## src/rtl/abba_gen.sv

```systemverilog
// -----------------------------------------------------------------------------
// abba_gen
//
// Purpose:
//   Emits the four-symbol string a, b, b, a on a 2-bit symbol bus, repeated a
//   programmable number of times. It feeds the `x` input of the downstream
//   string recognizers. The outputs are decoded from the state register only.
//   A valid/ready handshake lets a stalled consumer hold the current symbol
//   without it being lost or duplicated.
//
// Optional feature:
//   ABBA_GEN_GAP_EN - when defined, a one-cycle GAP state (x=11, valid=0) is
//                     inserted between consecutive strings. There is no GAP
//                     after the last string.
//
// Ports:
//   clock  in   1      rising-edge clock
//   reset  in   1      asynchronous, active-high reset
//   start  in   1      transmission request; sampled only in IDLE
//   count  in   N_REP  number of strings; captured together with start
//   ready  in   1      consumer accepts the current symbol
//   x      out  [1:2]  symbol: a=00, b=01, idle/filler=11
//   valid  out  1      x carries a string symbol
//   busy   out  1      block is not in IDLE
//   done   out  1      one-cycle pulse after the last symbol is accepted
// -----------------------------------------------------------------------------
module abba_gen #(
    parameter int N_REP = 4
) (
    input  logic             clock,
    input  logic             reset,
    input  logic             start,
    input  logic [N_REP-1:0] count,
    input  logic             ready,
    output logic [1:2]       x,
    output logic             valid,
    output logic             busy,
    output logic             done
);

    typedef enum logic [2:0] {
        S_IDLE = 3'd0,
        S_A1   = 3'd1,
        S_B1   = 3'd2,
        S_B2   = 3'd3,
        S_A2   = 3'd4,
        S_DONE = 3'd5
`ifdef ABBA_GEN_GAP_EN
        , S_GAP = 3'd6
`endif
    } state_t;

    localparam logic [1:2] SYM_A    = 2'b00;
    localparam logic [1:2] SYM_B    = 2'b01;
    localparam logic [1:2] SYM_IDLE = 2'b11;

    state_t           r_state;
    state_t           w_state_next;
    logic [N_REP-1:0] r_reps_left;

    // State register
    always_ff @(posedge clock or posedge reset) begin
        if (reset) begin
            r_state <= S_IDLE;
        end else begin
            r_state <= w_state_next;
        end
    end

    // Remaining-repetition counter. The exit test (reps_left == 1) is made
    // before any decrement, so the counter never wraps below 1.
    always_ff @(posedge clock or posedge reset) begin
        if (reset) begin
            r_reps_left <= '0;
        end else if (r_state == S_IDLE && start && count != '0) begin
            r_reps_left <= count;
        end else if (r_state == S_A2 && ready && r_reps_left != N_REP'(1)) begin
            r_reps_left <= r_reps_left - N_REP'(1);
        end
    end

    // Next-state logic. The symbol states always have valid=1, so ready
    // alone marks the acceptance of the current symbol.
    always_comb begin
        w_state_next = r_state;
        case (r_state)
            S_IDLE: begin
                if (start) begin
                    w_state_next = (count != '0) ? S_A1 : S_DONE;
                end
            end
            S_A1: if (ready) w_state_next = S_B1;
            S_B1: if (ready) w_state_next = S_B2;
            S_B2: if (ready) w_state_next = S_A2;
            S_A2: begin
                if (ready) begin
                    if (r_reps_left == N_REP'(1)) begin
                        w_state_next = S_DONE;
                    end else begin
`ifdef ABBA_GEN_GAP_EN
                        w_state_next = S_GAP;
`else
                        w_state_next = S_A1;
`endif
                    end
                end
            end
`ifdef ABBA_GEN_GAP_EN
            // The gap is never stretched by a stalled consumer.
            S_GAP:  w_state_next = S_A1;
`endif
            S_DONE: w_state_next = S_IDLE;
            default: w_state_next = S_IDLE;
        endcase
    end

    // Output decode, which depends on state only.
    always_comb begin
        x     = SYM_IDLE;
        valid = 1'b0;
        busy  = (r_state != S_IDLE);
        done  = (r_state == S_DONE);
        case (r_state)
            S_A1, S_A2: begin
                x     = SYM_A;
                valid = 1'b1;
            end
            S_B1, S_B2: begin
                x     = SYM_B;
                valid = 1'b1;
            end
            default: begin
                x     = SYM_IDLE;
                valid = 1'b0;
            end
        endcase
    end

endmodule

```

## config.mk

```make
export PLATFORM = ihp-sg13g2
export DESIGN_NAME = abba_gen
export DESIGN_NICKNAME = d
export VERILOG_FILES = /design/src/rtl/abba_gen.sv
export SDC_FILE = /design/constraint.sdc
export NUM_CORES = 1
export LEC_CHECK = 0
export ABC_CLOCK_PERIOD_IN_PS = 800
export BUFFER_PORTS_ARGS = -buffer_cell sg13g2_buf_1
export CAP_MARGIN = 30
export CORE_AREA = 24 24 87 90
export CTS_CLUSTER_DIAMETER = 40
export DETAILED_ROUTE_END_ITERATION = 16
export DIE_AREA = 0 0 111 114
export GPL_TIMING_DRIVEN = 0
export PLACE_DENSITY_LB_ADDON = 0.25
export SYNTH_ARGS = -nofsm -noshare
export SYNTH_HDL_FRONTEND = slang
export SYNTH_SLANG_ARGS = --single-unit
```

## constraint.sdc

```tcl
create_clock -name clock -period 0.8 [get_ports clock]
set_input_delay 0.04 -clock clock [delete_from_list [all_inputs] [get_ports clock]]
set_output_delay 0.04 -clock clock [all_outputs]
set_load 0.005 [all_outputs]
```

# After elaboration in Yosys (flattened, before gate mapping)
# Index checks and enable logic that the tools add are counted.
# word_totals
regBits,7
input_bits,8
output_inout_bits,5
elab_cells,39
# classes
addsub,1
n_eq_ne,12
n_mux,12
n_reduce_logical,12
# op_table
op,n
$mux 3,7
$pmux 3 s5,1
$ne 2x2->1 const B,5
$mux 4,2
$eq 3x2->1 const B,2
$eq 3x3->1 const B,2
$reduce_and 5->1,1
$eq 4x1->1 const B,1
$logic_and 1x1->1,4
$ne 4x1->1 const B,1
$pmux 2 s2,1
$reduce_bool 4->1,1
$reduce_or 2->1,2
$reduce_or 4->1,1
$sub 4x1->4 const B,1
$eq 3x1->1 const B,1
$logic_not 3->1,1
$reduce_bool 3->1,1
$reduce_bool 2->1,1
$mux 1,1

# Logic depth before layout (Yosys ltp)
# Gate-level depths: netlist of run 1.
# logic_depth
word_depth,5
mapped_depth,4
depth_no_buf,4

# Worst setup path before layout of run 1
# No wires, ideal clock.
# synth_path
path_kind,register to register
from,register r_state[0]
to,register r_reps_left[3]
t_arrival_ps,674
setup_slack_ps,-2
path_stages_with_launch,5
period_less_slack_ps,802
path_cell_list,dfrbpq_1 -> nor2_2 -> nand4_1 -> xor2_1 -> o21ai_1
# synth_via
elab_chain_cells,4
# synth_rtl
element,line,rtl
"start, declared",57,state_t r_state;
"start signal, assigned",66,r_state <= w_state_next;
$eq 3x3->1 / $logic_not 3->1 (equally long branches),"77, 75",
"$logic_and 1x1->1, on equally long branches (2 in a row)","77, 75",
$reduce_bool 2->1 (no line) / $mux 4 (equally long branches),n/a,
"end signal, assigned",76,r_reps_left <= count;
"end signal, assigned",78,r_reps_left <= r_reps_left - N_REP'(1);
"end, declared",59,logic [N_REP-1:0] r_reps_left;
# Several ways; a longest one is shown, not always the timed one.
# A chain may end at the register's enable or synchronous reset.

# Final worst setup path of run 1
# layout_path
from,register r_state[2]
to,register r_reps_left[0]
# Same word-level chain as after synthesis.

==> results of run 1 <==
[worst reg2reg max path: stages (launching register included)]
cell and delay [ns]:
sg13g2_dfrbpq_2 0.20, sg13g2_nand2b_2 0.12, sg13g2_nor4_2 0.22, sg13g2_nor3_2 0.09, sg13g2_a221oi_1 0.09
[state kept, by name, summed over array words and instances, names as in the netlist]
signal,flops
r_state,3
r_reps_left,4
[timing repair]
| action | 4_1_cts | 5_1_grt |
|---|---|---|
| gates resized for setup | 13 | 12 |
| endpoints found under the hold margin | 0 | 0 |
| setup endpoints to repair | 10 | 10 |
| hold buffers | 0 | 0 |
| pin swaps | 6 | 13 |
| setup buffers | 10 | 12 |
[synth_stat cells]
| library cell | instances |
|---|---|
| sg13g2_o21ai_1 | 8 |
| sg13g2_nor4_1 | 1 |
| sg13g2_a21o_1 | 1 |
| sg13g2_and3_1 | 1 |
| sg13g2_nand2_1 | 4 |
| sg13g2_nand4_1 | 1 |
| sg13g2_inv_1 | 5 |
| sg13g2_nor3_1 | 4 |
| sg13g2_buf_1 | 1 |
| sg13g2_nand2b_1 | 3 |
| sg13g2_nor2b_1 | 3 |
| sg13g2_or2_1 | 1 |
| sg13g2_xor2_1 | 1 |
| sg13g2_a221oi_1 | 1 |
| sg13g2_a21oi_1 | 3 |
| sg13g2_nor4_2 | 1 |
| sg13g2_xnor2_1 | 2 |
| sg13g2_nor2_2 | 1 |
| sg13g2_nand2b_2 | 1 |
| sg13g2_nor2_1 | 5 |
| sg13g2_dfrbpq_1 | 7 |
| sg13g2_a22oi_1 | 3 |
| sg13g2_nand3_1 | 1 |
| sg13g2_and2_1 | 2 |
[metrics by stage]
step | hold WS [ns] | cells | TNS, ns | setup WS [ns] | power (mW)
final | 0.0690 | 100 | -0.200 | -0.0472 | 1.99
after global routing | 0.0820 | 100 | -0.671 | -0.0895 | 2.13
after CTS | 0.0701 | 89 | -0.230 | -0.0613 | 1.84
after detailed placement | 0.231 | 75 | -0.627 | -0.168 | 1.47
after global placement | 0.229 | 73 | -0.317 | -0.0958 | 1.45
after floorplan | 0.136 | 61 | 0 | 0.0107 | 1.24
[power by group through the flow]
stage	Combinational (mW)	Clock (mW)	Sequential, mW
floorplan	0.432	0	0.809
global placement	0.600	0	0.853
detailed placement	0.650	0	0.821
CTS	0.840	0.156	0.839
global route	1.08	0.170	0.875
finish	0.984	0.154	0.853
[final timing paths]
| kind | start | to | slack, ns | depth (start not counted) |
|---|---|---|---|---|
| min in group asynchronous | reset | r_reps_left[0]$_DFFE_PP0P_ | 0.25 | 2 |
| worst min register to register | r_reps_left[2]$_DFFE_PP0P_ | r_reps_left[2]$_DFFE_PP0P_ | 0.32 | 2 |
| worst max register to register | r_state[2]$_DFFE_PP0P_ | r_reps_left[0]$_DFFE_PP0P_ | -0.05 | 4 |
| worst min-delay path | count[3] | r_reps_left[3]$_DFFE_PP0P_ | 0.07 | 3 |
| worst max-delay path | r_state[2]$_DFFE_PP0P_ | r_reps_left[0]$_DFFE_PP0P_ | -0.05 | 4 |
| max in group asynchronous | reset | r_state[0]$_DFFE_PP0P_ | 0.53 | 2 |
[layer usage]
metal	routed length, um	up-vias	track usage [%]
Metal1	-	296	-
Metal2	1260	222	6.59
Metal3	736	8	3.24
Metal4	26	0	0
Metal5	0	-	0
[cells by family after synthesis]
| group | Yosys count | synth area share, % |
|---|---|---|
| AOI/OAI and AO/OA | 16 | 18.7 |
| buffers and inverters | 6 | 4.03 |
| xor gates and xnor gates | 3 | 5.10 |
| DFF | 7 | 40.1 |
| and+or+nand+nor | 29 | 32.1 |
[area by class of cell]
| cell class | count | area (um2) |
|---|---|---|
| sequential | 7 | 354 |
| inverter | 5 | 29.0 |
| clock buffer | 3 | 27.2 |
| clock inverter | 1 | 5.44 |
| buffer | 1 | 9.07 |
| fill | 267 | 2570 |
| timing repair buffer | 35 | 281 |
| multi-input combinational | 48 | 523 |
==> Implementation_results.wiki, run 1 <==
{| class="wikitable"
! Metric !! Value
|-
| Sequential cell fraction of total power || 42.9%
|-
| Top-area cell type share of the netlist area || 40.1%
|-
| Clock latency of the later-clocked register in the worst-skew pair || 0.15 ns
|-
| Fraction of layout cells with a size suffix above 1 || 29.0%
|-
| Capturing element type of the critical path || flip-flop
|-
| Wire length per cell || 20.2 um
|-
| Worst Setup Path Type || flip-flop to flip-flop
|-
| Finished layout cell area || 0.00123 mm2
|-
| Unrepaired setup endpoints after global routing || yes
|-
| Count of pins over their slew limit || 0
|-
| Top delay family on crit path || simple AND/OR/NAND/NOR gates
|-
| Max Cap Viol || 0
|-
| Final hold viol count || 0
|-
| Ys Warns || 1
|-
| Pins over their fanout limit || 0
|-
| Worst slew pin tran || 0.276 ns
|-
| Ports || 13
|-
| Switching pwr || 670 uW
|-
| Number of global-route vias before repair || 536
|-
| Overflow after GRT || 0
|-
| Final cycle utilization of the critical path || 106%
|-
| Synth area leader || sg13g2_dfrbpq_1
|-
| Most common cell after layout, fill and taps aside || sg13g2_buf_1
|-
| Outcome || complete, but fails checks
|-
| Number of instances in the synthesized netlist || 61
|-
| CTS H-Tree Depth || 1
|-
| Minimum period implied by the final worst setup slack || 0.847 ns
|-
| Die X || 111 um
|-
| Most frequent cells in the layout || sg13g2_buf_1, sg13g2_buf_2, sg13g2_o21ai_1, sg13g2_dfrbpq_2, sg13g2_inv_1
|-
| Antenna violations before repair || 0
|-
| Worst vdd rail ir drop || 0.00856 V
|-
| Tapcell count || 0
|-
| Startpoint types || flip-flop
|-
| Top fanout value on the critical path || 5
|-
| Data arrival time of the critical path || 0.86 ns
|-
| Post-synthesis instance area || 855 um2
|-
| Switch share || 33.6%
|-
| Final core utilization || 32.3%
|-
| Height of the die || 114 um
|-
| DRC Markers || 0
|-
| Average vias per placed instance || 5.26
|-
| Antenna-violating nets left || 0
|-
| Synth Net Count || 69
|-
| Num CTS Buffers || 3
|-
| Number of nets in the layout || 109
|-
| Core area || 0.00380 mm2
|-
| Slowest cell on the critical path || sg13g2_nor4_2
|-
| Buffering stage count on the worst path with inverters included || 0
|-
| Max Clock Freq || 1180 MHz
|-
| Starting density of the core || 22.5%
|-
| P_int || 1.32 mW
|-
| Wire length reported by the detailed router || 2020 um
|-
| Combinational power share || 49.4%
|-
| PwrDens || 1620 mW/mm2
|-
| Port bufs || 12
|-
| List of cells traversed by the critical path || nand2b_2 -> nor4_2 -> nor3_2 -> a221oi_1
|-
| Pin count of the biggest net entering global routing || 9
|-
| Post-synthesis cell type count || 24
|-
| Required time of the critical path || 0.81 ns
|-
| Slew headroom || 89.0%
|-
| First-pass iteration count of the detailed router || 4
|-
| GPL Wtd Cong || 0.497
|-
| Slack of the critical path || -0.0472 ns
|-
| CTS Buffer Depth || 2
|-
| Tightest Hold Check Type || input port to flip-flop
|-
| CTS clock-pin slew for the worst setup and hold paths || 0.05 ns
|-
| Post-DP HPWL || 1460 um
|-
| Standard-cell row count || 16
|-
| Area added between synthesis and finish || 43.7%
|-
| Post-synthesis area per instance || 14.0 um2
|-
| Count of inserted antenna diode cells || 0
|-
| Standby leakage power || 164 nW
|-
| Global router's overall resource usage || 2.34%
|-
| TritonCTS clock tree || built
|-
| First-pass GRT wire length || 3180 um
|-
| Clock root buffer || sg13g2_buf_2
|-
| Final count of negative-setup-slack endpoints || 8
|-
| Full die area || 0.0127 mm2
|-
| Leading post-synthesis cells by cell area || sg13g2_dfrbpq_1, sg13g2_o21ai_1, sg13g2_nor2_1
|-
| Share of synthesized area occupied by flip-flops and latches || 40.1%
|-
| Sink count of the clock tree || 7
|-
| Number of DRC violations after detailed-routing iteration 0 || 32
|-
| Failing checks || negative setup slack
|-
| Via count || 526
|-
| Worst path max stage delay || 0.22 ns
|-
| Placement-stage cell area || 958 um2
|-
| Clock network fraction of design power || 7.7%
|-
| Fin Clk Skew || 0.00353 ns
|-
| Flop and latch count out of synthesis || 7
|}
No activity file was read; power rests on OpenSTA's default activity.
==> inputs of run 2 (changes only) <==
ABC_CLOCK_PERIOD_IN_PS = 1000   (was 800)
clock period = 1 ns   (was 0.8 ns; I/O delays follow)
==> Implementation_results.wiki, run 2 (synthesis gave the netlist of run 1 again) <==
{| class="wikitable"
! Metric !! Value
|-
| Number of cells after detailed placement || 75 (unchanged)
|-
| Largest reg by FF count || r_reps_left
|-
| Port bufs || 12 (unchanged)
|-
| Ports || 13 (unchanged)
|-
| Unrepaired setup endpoints after global routing || no
|-
| Outcome || completed
|-
| GPL Wtd Cong || 0.479 (-3.7%)
|-
| Minimum period implied by the final worst setup slack || 0.910 ns (+0.0631 ns)
|-
| Required time of the critical path || 1.02 ns (+0.21 ns)
|-
| Worst path max stage delay || 0.19 ns (-0.03 ns)
|-
| Count of inserted antenna diode cells || 0 (unchanged)
|-
| Startpoint types || flip-flop
|-
| Num CTS Buffers || 3 (unchanged)
|-
| Final hold viol count || 0 (unchanged)
|-
| Worst slew pin tran || 0.244 ns (-0.0320 ns)
|-
| Pin count of the biggest net entering global routing || 9 (unchanged)
|-
| CTS H-Tree Depth || 1 (unchanged)
|-
| Slew headroom || 90.3% (+1.3 points)
|-
| Number of nets in the layout || 89 (-18%)
|-
| CTS Buffer Depth || 2 (unchanged)
|-
| Post-place setup slack || 0.0251 ns (+0.193 ns)
|-
| Die X || 111 um (unchanged)
|-
| Full die area || 0.0127 mm2 (unchanged)
|-
| Tapcell count || 0 (unchanged)
|-
| Max Cap Viol || 0 (unchanged)
|-
| Via count || 454 (-14%)
|-
| TritonCTS clock tree || built
|-
| Quantity of hold-fixing buffers added after cts || 0 (unchanged)
|-
| Top delay family on crit path || simple AND/OR/NAND/NOR gates
|-
| Data arrival time of the critical path || 0.93 ns (+0.07 ns)
|-
| Worst Setup Path Type || flip-flop to flip-flop
|-
| DRC Markers || 0 (unchanged)
|-
| Slowest cell on the critical path || sg13g2_dfrbpq_1
|-
| Height of the die || 114 um (unchanged)
|-
| Number of flip-flops in the largest register || 4 (unchanged)
|-
| Clock root buffer || sg13g2_buf_2
|-
| Max Clock Freq || 1100 MHz (-6.9%)
|-
| Most frequent cells in the layout || sg13g2_buf_1, sg13g2_o21ai_1, sg13g2_inv_1, sg13g2_dfrbpq_1, sg13g2_nor2_1
|-
| Slack of the critical path || 0.0897 ns (+0.137 ns)
|-
| First-pass iteration count of the detailed router || 4 (unchanged)
|-
| Most common cell after layout, fill and taps aside || sg13g2_buf_1
|-
| Starting density of the core || 22.5% (unchanged)
|-
| Global router's overall resource usage || 2.10% (-0.25 points)
|-
| Standard-cell row count || 16 (unchanged)
|-
| Capturing element type of the critical path || flip-flop
|-
| CTS clock-pin slew for the worst setup and hold paths || 0.04 ns (about the same)
|-
| Standby leakage power || 176 nW (+7.3%)
|-
| Final instance count without filler cells || 80 (-20%)
|-
| Antenna violations before repair || 0 (unchanged)
|-
| Number of global-route vias before repair || 465 (-13%)
|-
| Fraction of layout cells with a size suffix above 1 || 11.3% (-18 points)
|-
| Final core utilization || 26.5% (-5.8 points)
|-
| Wire length reported by the detailed router || 1750 um (-14%)
|-
| Top fanout value on the critical path || 8 (+3)
|-
| Antenna-violating nets left || 0 (unchanged)
|-
| Post-DP HPWL || 1440 um (-1.3%)
|-
| List of cells traversed by the critical path || buf_2 -> nor2_2 -> nand4_1 -> xor2_1 -> o21ai_1
|-
| Overflow after GRT || 0 (unchanged)
|-
| Worst vdd rail ir drop || 0.00321 V (-63%)
|-
| Average vias per placed instance || 5.68 (+7.9%)
|-
| Setup_tns || 0 ns (+0.200 ns)
|-
| First-pass GRT wire length || 2820 um (-11%)
|-
| Fin Clk Skew || 0.00187 ns (-0.00166 ns)
|-
| Final count of negative-setup-slack endpoints || 0 (-8)
|-
| Buffering stage count on the worst path with inverters included || 1 (+1)
|-
| Count of pins over their slew limit || 0 (unchanged)
|-
| Pins over their fanout limit || 0 (unchanged)
|-
| Number of DRC violations after detailed-routing iteration 0 || 33 (+3.1%)
|-
| Core area || 0.00380 mm2 (unchanged)
|-
| Tightest Hold Check Type || input port to flip-flop
|-
| Area added between synthesis and finish || 17.8%
|-
| Wire length per cell || 21.9 um (+8.1%)
|-
| Final cycle utilization of the critical path || 91.0% (-15 points)
|-
| PwrDens || 1300 mW/mm2 (-20%)
|-
| Largest registers ranked by flip-flop count || r_reps_left: 4 flops, r_state: 3 flops
|-
| Clock latency of the later-clocked register in the worst-skew pair || 0.15 ns (about the same)
|-
| Sink count of the clock tree || 7 (unchanged)
|}
## run 2: changes by cell type in the layout (fill, tap and decap cells not counted), moves of 2 or more
| cell | delta |
|---|---|
| sg13g2_buf_1 | -14 |
| sg13g2_buf_2 | -6 |
| sg13g2_dfrbpq_1 | +5 |
| sg13g2_dfrbpq_2 | -5 |
| sg13g2_nor2_1 | +2 |
| sg13g2_nor2_2 | -2 |
| sg13g2_nor3_1 | +4 |
| sg13g2_nor3_2 | -4 |
## run 2: power by group
part / switching [mW] / total, mW / internal (mW)
registers: 0.0865 / 0.650 / 0.563
clock network: 0.0594 / 0.122 / 0.0620
logic: 0.290 / 0.538 / 0.248
total: 0.436 / 1.31 / 0.874
## run 2: area by class of cell
| class | instances | area [um2] |
|---|---|---|
| buffer | 1 | 7.26 |
| clock buffer | 3 | 27.2 |
| clock inverter | 1 | 5.44 |
| fill | 278 | 2800 |
| inverter | 5 | 27.2 |
| multi-input combinational | 48 | 477 |
| sequential | 7 | 345 |
| timing repair buffer | 15 | 118 |
## run 2: worst paths after layout
check / from / end / slack, ns / cells past startpoint
min reg2reg: r_state[0]$_DFFE_PP0P_ / r_state[0]$_DFFE_PP0P_ / 0.30 / 1
min in group asynchronous: reset / r_state[2]$_DFFE_PP0P_ / 0.25 / 2
max: r_state[0]$_DFFE_PP0P_ / r_reps_left[3]$_DFFE_PP0P_ / 0.09 / 5
max reg2reg: r_state[0]$_DFFE_PP0P_ / r_reps_left[3]$_DFFE_PP0P_ / 0.09 / 5
min: count[3] / r_reps_left[3]$_DFFE_PP0P_ / 0.09 / 3
max in group asynchronous: reset / r_reps_left[2]$_DFFE_PP0P_ / 0.73 / 2
## run 2: worst reg2reg max path, stage delays in order (launching register included)
cell and delay (ns):
sg13g2_dfrbpq_1 0.19, sg13g2_buf_2 0.12, sg13g2_nor2_2 0.13, sg13g2_nand4_1 0.14
sg13g2_xor2_1 0.13, sg13g2_o21ai_1 0.08
## run 2: what timing repair did
action                                  in CTS  in global routing
hold endpoints to repair                     0                  0
setup buffers                                0                  1
pin swaps                                    0                  2
endpoints found under the setup margin       1                  7
resized for setup                            1                  3
## run 2: metrics by stage
| step | cell area, um2 | power (mW) | hold slack [ns] |
|---|---|---|---|
| after floorplan | 855 | 0.988 | 0.146 |
| after global placement | 942 | 1.16 | 0.245 |
| after detailed placement | 956 | 1.17 | 0.239 |
| after CTS | 991 | 1.29 | 0.0814 |
| after global routing | 1010 | 1.41 | 0.0914 |
| final | 1010 | 1.31 | 0.0868 |
## run 2: routing by layer
metal	up-vias	track usage [%]	wire length, um
Metal5	-	0	0
Metal3	6	2.73	631
Metal4	0	0	13
Metal2	193	6.13	1100
Metal1	255	-	-
==> inputs of run 3 (changes only) <==
ABC_CLOCK_PERIOD_IN_PS = 800   (was 1000)
SKIP_LAST_GASP = 1   (was unset)
clock period = 0.8 ns   (was 1 ns; I/O delays follow)
==> Implementation_results.wiki, run 3 (synthesis gave the netlist of run 1 again) <==
{| class="wikitable"
! Metric !! Value
|-
| Outcome || complete, but fails checks
|-
| Failing checks || negative setup slack
|-
| Instance count along the most critical hold path || 3 (unchanged)
|-
| Top fanout value on the critical path || 5 (-3)
|-
| Hold path start || count[3]
|-
| Slew headroom || 89.0% (-1.3 points)
|-
| Worst reg2reg path endpoint || r_reps_left[0]$_DFFE_PP0P_
|-
| Power, Total || 1.98 mW (+51%)
|-
| Clock latency of the later-clocked register in the worst-skew pair || 0.15 ns (about the same)
|-
| Pin count of the biggest net entering global routing || 9 (unchanged)
|-
| CTS H-Tree Depth || 1 (unchanged)
|-
| Core area || 0.00380 mm2 (unchanged)
|-
| Max Clock Freq || 1180 MHz (+7.4%)
|-
| Unrepaired setup endpoints after global routing || yes
|-
| CTS Buffer Depth || 2 (unchanged)
|-
| Number of DRC violations after detailed-routing iteration 0 || 32 (-3.0%)
|-
| Most common cell after layout, fill and taps aside || sg13g2_buf_1
|-
| Pins over their fanout limit || 0 (unchanged)
|-
| Minimum period implied by the final worst setup slack || 0.847 ns (-0.0631 ns)
|-
| Finished layout cell area || 0.00123 mm2 (+22%)
|-
| Starting density of the core || 22.5% (unchanged)
|-
| Max Cap Viol || 0 (unchanged)
|-
| Wire length per cell || 20.3 um (-7.3%)
|-
| Tapcell count || 0 (unchanged)
|-
| Required time of the critical path || 0.81 ns (-0.21 ns)
|-
| Number of nets in the layout || 109 (+22%)
|-
| Number of cells on the worst reg-to-reg path || 4 (-1)
|-
| Largest registers ranked by flip-flop count || r_reps_left: 4 flops, r_state: 3 flops
|-
| Number of global-route vias before repair || 536 (+15%)
|-
| Average vias per placed instance || 5.27 (-7.1%)
|-
| Port bufs || 12 (unchanged)
|-
| Worst vdd rail ir drop || 0.0122 V (+280%)
|-
| Fraction of layout cells with a size suffix above 1 || 28.0% (+17 points)
|-
| Count of pins over their slew limit || 0 (unchanged)
|-
| Capturing element type of the critical path || flip-flop
|-
| Post-DP HPWL || 1460 um (+1.3%)
|-
| Data arrival time of the critical path || 0.86 ns (-0.07 ns)
|-
| PwrDens || 1620 mW/mm2 (+24%)
|-
| Final hold viol count || 0 (unchanged)
|-
| Antenna-violating nets left || 0 (unchanged)
|-
| Number of flip-flops in the largest register || 4 (unchanged)
|-
| Worst Hold Path EP || r_reps_left[3]$_DFFE_PP0P_
|-
| Global router's overall resource usage || 2.34% (+0.25 points)
|-
| Slack of the critical path || -0.0472 ns (-0.137 ns)
|-
| Sink count of the clock tree || 7 (unchanged)
|-
| Via count || 527 (+16%)
|-
| Count of inserted antenna diode cells || 0 (unchanged)
|-
| Fin Clk Skew || 0.00353 ns (+0.00166 ns)
|-
| Standby leakage power || 164 nW (-6.9%)
|-
| Largest reg by FF count || r_reps_left
|-
| DRC Markers || 0 (unchanged)
|-
| Height of the die || 114 um (unchanged)
|-
| Area added between synthesis and finish || 43.5%
|-
| Full die area || 0.0127 mm2 (unchanged)
|-
| Clock root buffer || sg13g2_buf_2
|-
| Final count of negative-setup-slack endpoints || 8 (+8)
|-
| Standard-cell row count || 16 (unchanged)
|-
| First-pass iteration count of the detailed router || 4 (unchanged)
|-
| First-pass GRT wire length || 3180 um (+13%)
|-
| Worst reg2reg path startpoint || r_state[2]$_DFFE_PP0P_
|-
| Num CTS Buffers || 3 (unchanged)
|-
| Worst Setup Path Type || flip-flop to flip-flop
|-
| Placement-stage cell area || 958 um2 (+0.19%)
|-
| GPL Wtd Cong || 0.497 (+3.9%)
|-
| Worst slew pin tran || 0.276 ns (+0.0320 ns)
|-
| Flop-to-flop setup slack || -0.05 ns (-0.14 ns)
|-
| CTS clock-pin slew for the worst setup and hold paths || 0.05 ns (about the same)
|-
| Wire length reported by the detailed router || 2030 um (+16%)
|-
| Antenna violations before repair || 0 (unchanged)
|-
| TritonCTS clock tree || built
|-
| Ports || 13 (unchanged)
|-
| Filler instances || 268 (-3.6%)
|-
| Overflow after GRT || 0 (unchanged)
|-
| Die X || 111 um (unchanged)
|-
| Startpoint types || flip-flop
|-
| Final cycle utilization of the critical path || 106% (+15 points)
|-
| Tightest Hold Check Type || input port to flip-flop
|-
| Most frequent cells in the layout || sg13g2_buf_1, sg13g2_buf_2, sg13g2_o21ai_1, sg13g2_dfrbpq_2, sg13g2_inv_1
|}
-- run 3: changes by cell type in the layout (fill, tap and decap cells not counted), moves of 2 or more --
cell             delta
sg13g2_nor3_2       +4
sg13g2_nor2_1       -2
sg13g2_buf_2        +5
sg13g2_dfrbpq_1     -5
sg13g2_dfrbpq_2     +5
sg13g2_nor3_1       -4
sg13g2_nor2_2       +2
sg13g2_buf_1       +15
-- run 3: power breakdown --
part,internal (mW),switching [mW]
clock network,0.0776,0.0759
registers,0.728,0.125
logic,0.507,0.468
-- run 3: what timing repair did --
| action | 4_1_cts | 5_1_grt |
|---|---|---|
| pin swaps | 6 | 12 |
| setup endpoints to repair | 10 | 10 |
| resized for setup | 12 | 12 |
| hold buffers | 0 | 0 |
| gates cloned | 0 | 0 |
| setup buffers | 10 | 12 |
-- run 3: worst max path at each step --
stage,from,endpoint,slack (ns),cells after the start
global placement,r_state[2]$_DFFE_PP0P_,r_reps_left[0]$_DFFE_PP0P_,-0.1,4
detailed placement,r_state[0]$_DFFE_PP0P_,r_reps_left[3]$_DFFE_PP0P_,-0.17,5
floorplan,r_reps_left[0]$_DFFE_PP0P_,r_reps_left[3]$_DFFE_PP0P_,0.01,4
global route,r_state[2]$_DFFE_PP0P_,r_reps_left[2]$_DFFE_PP0P_,-0.09,4
finish,r_state[2]$_DFFE_PP0P_,r_reps_left[0]$_DFFE_PP0P_,-0.05,4
CTS,r_state[0]$_DFFE_PP0P_,r_reps_left[3]$_DFFE_PP0P_,-0.06,5
-- run 3: per-stage QoR --
stage	utilization, %	setup WS [ns]	cells	hold slack, ns	TNS [ns]
CTS	29.3	-0.0613	89	0.0701	-0.231
finish	32.3	-0.0472	100	0.0688	-0.196
detailed placement	25.2	-0.168	75	0.231	-0.627
global placement	24.8	-0.0958	73	0.229	-0.317
global route	32.3	-0.0895	100	0.0820	-0.675
floorplan	-	0.0107	61	0.136	0
-- run 3: layout make-up --
class | instances | area (um2) | share of cell area [%]
inverter | 5 | 29.0 | 2.37
clock buffer | 3 | 27.2 | 2.22
multi-input combinational | 48 | 523 | 42.6
timing repair buffer | 35 | 279 | 22.8
sequential | 7 | 354 | 28.8
buffer | 1 | 9.07 | 0.740
clock inverter | 1 | 5.44 | 0.444
-- run 3: critical path, cell delays in order, from the launching register on --
cell and delay (ns):
sg13g2_dfrbpq_2 0.20, sg13g2_nand2b_2 0.12, sg13g2_nor4_2 0.22, sg13g2_nor3_2 0.09, sg13g2_a221oi_1 0.09
-- run 3: layer usage --
layer   GRT usage (%)  vias up  routed length, um
Metal1              -      296                  -
Metal2           6.59      223               1260
Metal3           3.24        8                740
Metal4              0        0                 26
Metal5              0        -                  0
